`src/rtl/fp_pkg.sv`:
```
// Shared single-precision definitions for the sequential FP subtractor:
// field widths, output constants, FSM states and the final result packer.
package fp_pkg;
  localparam int unsigned EXP_W   = 8;
  localparam int unsigned MAN_W   = 23;
  localparam int unsigned BIAS    = 127;
  localparam int unsigned FP_W    = 1 + EXP_W + MAN_W;
  localparam int unsigned SIG_W   = MAN_W + 1;
  localparam int unsigned SUM_W   = SIG_W + 1;
  localparam int unsigned EXPR_W  = 10;
  localparam int unsigned CNT_W   = 5;
  localparam int unsigned CNT_MAX = SIG_W;
  localparam int unsigned EXP_MAX = 2 * BIAS + 1;

  localparam logic [FP_W-1:0] FP_INF_OUT = 32'h7FFF_FFFF;
  localparam logic [FP_W-1:0] FP_ZERO    = 32'h0000_0000;

  typedef enum logic [2:0] {
    ST_IDLE,
    ST_PREP,
    ST_ALIGN,
    ST_ADD,
    ST_NORM,
    ST_DONE
  } fp_state_e;

  // Saturates out-of-range exponents to the fixed overflow / zero encodings.
  function automatic logic [FP_W-1:0] fp_pack(input logic                     sign,
                                              input logic signed [EXPR_W-1:0] e,
                                              input logic [MAN_W-1:0]         man);
    if (e >= $signed(EXPR_W'(EXP_MAX)))  fp_pack = FP_INF_OUT;
    else if (e < $signed(EXPR_W'(1)))    fp_pack = FP_ZERO;
    else                                 fp_pack = {sign, e[EXP_W-1:0], man};
  endfunction
endpackage

```
`src/rtl/adder_subtractor.sv`:
```
// 25-bit significand adder/subtractor shared by the FP datapath.
module adder_subtractor
  import fp_pkg::*;
(
  input  logic [SUM_W-1:0] i_a,
  input  logic [SUM_W-1:0] i_b,
  input  logic             i_sub,
  output logic [SUM_W-1:0] o_sum_c
);
  assign o_sum_c = i_sub ? (i_a - i_b) : (i_a + i_b);
endmodule

```
`src/rtl/fp_subtractor_seq.sv`:
```
// Multi-cycle single-precision subtractor (a - b), truncating, with
// one-bit-per-cycle alignment and normalisation shifters.
module fp_subtractor_seq
  import fp_pkg::*;
(
  input  logic            clk,
  input  logic            rst_n,
  input  logic            start,
  input  logic [FP_W-1:0] a,
  input  logic [FP_W-1:0] b,
  output logic            busy,
  output logic            done,
  output logic [FP_W-1:0] out
);
  fp_state_e                r_state;
  logic [FP_W-1:0]          r_a;
  logic [FP_W-1:0]          r_b;
  logic [SIG_W-1:0]         r_m1;
  logic [SIG_W-1:0]         r_m2;
  logic [CNT_W-1:0]         r_cnt;
  logic                     r_sign;
  logic                     r_sub;
  logic signed [EXPR_W-1:0] r_exp;
  logic [SUM_W-1:0]         r_sum;
  logic                     r_busy;
  logic                     r_done;
  logic [FP_W-1:0]          r_out;

  logic [FP_W-1:0]          w_bf;
  logic                     w_any_inf;
  logic                     w_swap;
  logic [FP_W-1:0]          w_x1;
  logic [FP_W-1:0]          w_x2;
  logic [EXP_W-1:0]         w_ediff;
  logic [CNT_W-1:0]         w_cnt;
  logic [SUM_W-1:0]         w_sum;
  logic signed [EXPR_W-1:0] w_norm_exp;
  logic [MAN_W-1:0]         w_norm_man;

  // Subtraction becomes addition of b with its sign flipped.
  assign w_bf      = {~r_b[FP_W-1], r_b[FP_W-2:0]};
  assign w_any_inf = (r_a[FP_W-2:MAN_W] == '1) || (r_b[FP_W-2:MAN_W] == '1);

  // Exponent|mantissa compares as one unsigned magnitude; X1 is the larger.
  assign w_swap  = r_b[FP_W-2:0] > r_a[FP_W-2:0];
  assign w_x1    = w_swap ? w_bf : r_a;
  assign w_x2    = w_swap ? r_a  : w_bf;
  assign w_ediff = w_x1[FP_W-2:MAN_W] - w_x2[FP_W-2:MAN_W];
  assign w_cnt   = (w_ediff > EXP_W'(CNT_MAX)) ? CNT_W'(CNT_MAX) : CNT_W'(w_ediff);

  adder_subtractor u_addsub (
    .i_a     ({1'b0, r_m1}),
    .i_b     ({1'b0, r_m2}),
    .i_sub   (r_sub),
    .o_sum_c (w_sum)
  );

  // A carry out of the add is absorbed here in the same cycle it is seen.
  assign w_norm_exp = r_sum[SUM_W-1] ? (r_exp + $signed(EXPR_W'(1))) : r_exp;
  assign w_norm_man = r_sum[SUM_W-1] ? r_sum[SIG_W-1:1] : r_sum[MAN_W-1:0];

  always_ff @(posedge clk or negedge rst_n) begin
    if (!rst_n) begin
      r_state <= ST_IDLE;
      r_a     <= '0;
      r_b     <= '0;
      r_m1    <= '0;
      r_m2    <= '0;
      r_cnt   <= '0;
      r_sign  <= 1'b0;
      r_sub   <= 1'b0;
      r_exp   <= '0;
      r_sum   <= '0;
      r_busy  <= 1'b0;
      r_done  <= 1'b0;
      r_out   <= FP_ZERO;
    end else begin
      r_done <= 1'b0;
      case (r_state)
        ST_IDLE: begin
          if (start) begin
            r_a     <= a;
            r_b     <= b;
            r_busy  <= 1'b1;
            r_state <= ST_PREP;
          end
        end
        ST_PREP: begin
          if (w_any_inf) begin
            r_out   <= FP_INF_OUT;
            r_done  <= 1'b1;
            r_state <= ST_DONE;
          end else if (r_a[FP_W-2:0] == '0) begin
            r_out   <= w_bf;
            r_done  <= 1'b1;
            r_state <= ST_DONE;
          end else if (r_b[FP_W-2:0] == '0) begin
            r_out   <= r_a;
            r_done  <= 1'b1;
            r_state <= ST_DONE;
          end else begin
            r_m1    <= {1'b1, w_x1[MAN_W-1:0]};
            r_m2    <= {1'b1, w_x2[MAN_W-1:0]};
            r_sign  <= w_x1[FP_W-1];
            r_sub   <= w_x1[FP_W-1] ^ w_x2[FP_W-1];
            r_exp   <= $signed(EXPR_W'(w_x1[FP_W-2:MAN_W]));
            r_cnt   <= w_cnt;
            r_state <= ST_ALIGN;
          end
        end
        ST_ALIGN: begin
          if (r_cnt != '0) begin
            r_m2  <= r_m2 >> 1;
            r_cnt <= r_cnt - CNT_W'(1);
          end else begin
            r_state <= ST_ADD;
          end
        end
        ST_ADD: begin
          r_sum   <= w_sum;
          r_state <= ST_NORM;
        end
        ST_NORM: begin
          if (r_sum == '0) begin
            r_out   <= FP_ZERO;
            r_done  <= 1'b1;
            r_state <= ST_DONE;
          end else if (r_sum[SUM_W-1] || r_sum[SUM_W-2]) begin
            r_out   <= fp_pack(r_sign, w_norm_exp, w_norm_man);
            r_done  <= 1'b1;
            r_state <= ST_DONE;
          end else begin
            r_sum <= r_sum << 1;
            r_exp <= r_exp - $signed(EXPR_W'(1));
          end
        end
        ST_DONE: begin
          r_busy  <= 1'b0;
          r_state <= ST_IDLE;
        end
        default: begin
          r_busy  <= 1'b0;
          r_state <= ST_IDLE;
        end
      endcase
    end
  end

  assign busy = r_busy;
  assign done = r_done;
  assign out  = r_out;
endmodule

```
`config.mk`:
```
export PLATFORM = ihp-sg13g2
export DESIGN_NAME = fp_subtractor_seq
export DESIGN_NICKNAME = d
export VERILOG_FILES = /design/src/rtl/fp_pkg.sv /design/src/rtl/adder_subtractor.sv /design/src/rtl/fp_subtractor_seq.sv
export SDC_FILE = /design/constraint.sdc
export NUM_CORES = 1
export LEC_CHECK = 0
export BUFFER_PORTS_ARGS = -buffer_cell sg13g2_buf_2
export CAP_MARGIN = 20
export CORE_ASPECT_RATIO = 0.6
export CORE_MARGIN = 30
export CORE_UTILIZATION = 50
export DETAILED_ROUTE_END_ITERATION = 12
export PLACE_DENSITY = 0.81
export SLEW_MARGIN = 10
export SYNTH_ARGS = -nofsm -noshare
export SYNTH_HDL_FRONTEND = slang
export SYNTH_SLANG_ARGS = --single-unit
```
`constraint.sdc`:
```
create_clock -name clk -period 2.3 [get_ports clk]
set_clock_uncertainty 0.15 [all_clocks]
set_input_delay 0.115 -clock clk [delete_from_list [all_inputs] [get_ports clk]]
set_output_delay 0.115 -clock clk [all_outputs]
set_load 0.01 [all_outputs]
```
==> reports/metrics.yaml <==
synthTopCellsByCount: "buf_1 (194), dfrbpq_1 (191), o21ai_1 (171)"
hold_viol: 0
seq_area_frac_synth_pct: 37.3
violations: "fanout limit, setup timing"
setup_viol: 70
cp.arrival_ns: 2.67
ys_ff_latch: 191
syn-cell-area_um2: 25100
vias: 14900
netlist.area_leader.share_pct: 37.3
io_pins: 101
ff2ff_setup_slack_ns: -0.34
r2r-end: "r_sum[6]"
reg2reg_from: "r_m2[1]"
metal3_usage_pct: 19.9
synth_simple_gate_area_share_pct: 19.8
ant_nets: 0
grt_max_degree: 17
numCtsBuffers: 49
drv_fanout: 1
synth_top_area_cell: "dfrbpq_1"
crit_fanout: 6
start_kind: "register"
relSlewSlack_pct: 80.4
use_metal2_pct: 24.1
die_height_um: 233
critPathLaunch: "r_m2[1]"
cts_root_buffer: "buf_16"
design.die.area_um2: 81400
cap_violations: 0
drtPass1Iterations: 5
core_um2: 49100
holdCritPathClass: "primary input to async pin"
drc: 0
synth_comb_area_leader: "simple AND/OR/NAND/NOR gates"
cts_buffer_depth: 3
syn_avg_cell_area_um2: 14.5
overflow: 0
rsz0062_at_grt: "true"
antenna_cells: 0
rows: 45
cts.sinks: 191
synth.most_common_cell: "buf_1"
grt_pass1_wl_um: 105000
final.min_clock_period_ns: 2.64
port_buffers: 100
die_x_um: 349
synth-xor-area-share_pct: 5.50
drive_above_1_share_pct: 16.2
grt-busiest-layer: "Metal2"
dp_hpwl_um: 53300
final_util_pct: 64.4
gp_congestion: 0.552
stdcell_count: 2153
placed_cells: 1959
wl_um: 73200
required_ns: 2.33
metal4_usage_pct: 0.459
drv_slew: 0
setup_slack_ns: -0.337
antenna_found_initial: 0
outcome: "finished, violations left"
grt_usage_pct: 11.1
hold_ws_ns: 0.0642
fmax_ghz: 0.379
nWellTaps: 0
r2r.worst_path.cells: 20
insertion_delay_ns: 0.30
end_kind: "register"
synth_area_leaders: "dfrbpq_1 (37%), mux2_1 (11%), o21ai_1 (6.2%)"
cts_tree: "done"
syn_to_final_growth_pct: 26.2
period_share_pct: 115
drt-initial-drc-count: 1328
htreeDepth: 5
ys_warn_count: 1
wl_per_cell_um: 34.0
fin_setup_tns_ns: -7.57
grt_pass1_vias: 14000
tightestPinTransition_ns: 0.491
clk_pin_slew_ns: 0.02
post_drt_via_cell_ratio: 6.90
initial_core_util_pct: 51.1
synth.net_count: 1798
worstSetupPathType: "register to register"
finalNetCount: 2221
netlist_instances: 1731
synth_compound_area_share_pct: 15.9
synth_cell_types: 35
synth.mux.area_fraction_pct: 10.9
synth_flop_cell: "dfrbpq_1"
cell type report:
type / instances / area, µm²
multi-input cells: 1196 / 13500
flip-flops and latches: 191 / 9370
repair buffers: 617 / 6020
clock buffers: 49 / 2220
inverters: 99 / 539
fillers: 2214 / 17500
clock inverters: 1 / 5.44
cells by family after synthesis:
logic type                count (synthesis)
AOI/OAI and AO/OA                       390
muxes                                   150
buffers and inverters                   344
xor gates and xnor gates                 95
and+or+nand+nor                         561
DFF                                     191
per-layer routing:
layer | vias to the layer above | wire, µm
Metal4 | 99 | 6100
Metal2 | 6780 | 30900
Metal5 | - | 1360
Metal1 | 6871 | -
Metal3 | 1115 | 34800
layout by cell type (no fill, tap or decap), drive strengths merged, types with 34 or more instances in the layout:
cell type    Yosys  layout
dfrbpq         191     191
xnor2           68      68
nor3            45      45
nand3           43      43
o21ai          171     171
a221oi          58      58
dlygate4sd3      0      65
and2            34      34
mux2           150     150
a21oi          120     120
buf            245     601
nor2           105     105
inv             99     100
nand2          158     158
how the worst max path moves through the flow:
stage                           end  slack, ns  depth (start not counted)
after global placement    r_sum[23]      -0.12                         16
after detailed placement  r_sum[23]      -0.24                         15
after global routing       r_sum[6]      -0.38                         20
after CTS                 r_sum[23]      -0.13                         14
final                      r_sum[6]      -0.34                         20
after floorplan           r_sum[23]      -0.09                         17
critical path, stage by stage, from the launching register on:
cell	delay (ns)
dfrbpq_1	0.18
buf_2	0.10
buf_8	0.09
nor2_2	0.05
nand3_1	0.18
nand4_1	0.12
nand4_1	0.13
buf_4	0.12
buf_1	0.07
buf_1	0.07
buf_1	0.07
buf_1	0.09
buf_1	0.09
and2_2	0.10
a21o_1	0.12
o21ai_1	0.08
nand2b_1	0.15
a21oi_2	0.11
xnor2_1	0.22
o21ai_1	0.12
mux2_1	0.12
state kept, by name, summed over array words and instances (netlist names):
| name | cells |
|---|---|
| r_a | 32 |
| r_sign | 1 |
| r_state | 3 |
| r_sub | 1 |
| r_cnt | 5 |
| r_b | 32 |
| r_sum | 25 |
| done | 1 |
| busy | 1 |
| r_exp | 10 |
| out | 32 |
| r_m2 | 24 |
| r_m1 | 24 |
through the flow:
step,setup slack [ns],area (µm²)
finish,-0.337,31600
global placement,-0.121,26800
detailed placement,-0.236,26800
global route,-0.376,31600
floorplan,-0.0894,25100
CTS,-0.132,30600
timing repair:
item,4_1_cts,5_1_grt
setup buffers,48,42
hold buffers,65,0
cloned,0,0
hold endpoints to repair,66,0
pin swaps,64,81
resized for setup,35,131
setup endpoints to repair,65,111
Power is not shown: default switching activity piles up to over one toggle a cycle in this logic, so the estimate is an artifact.
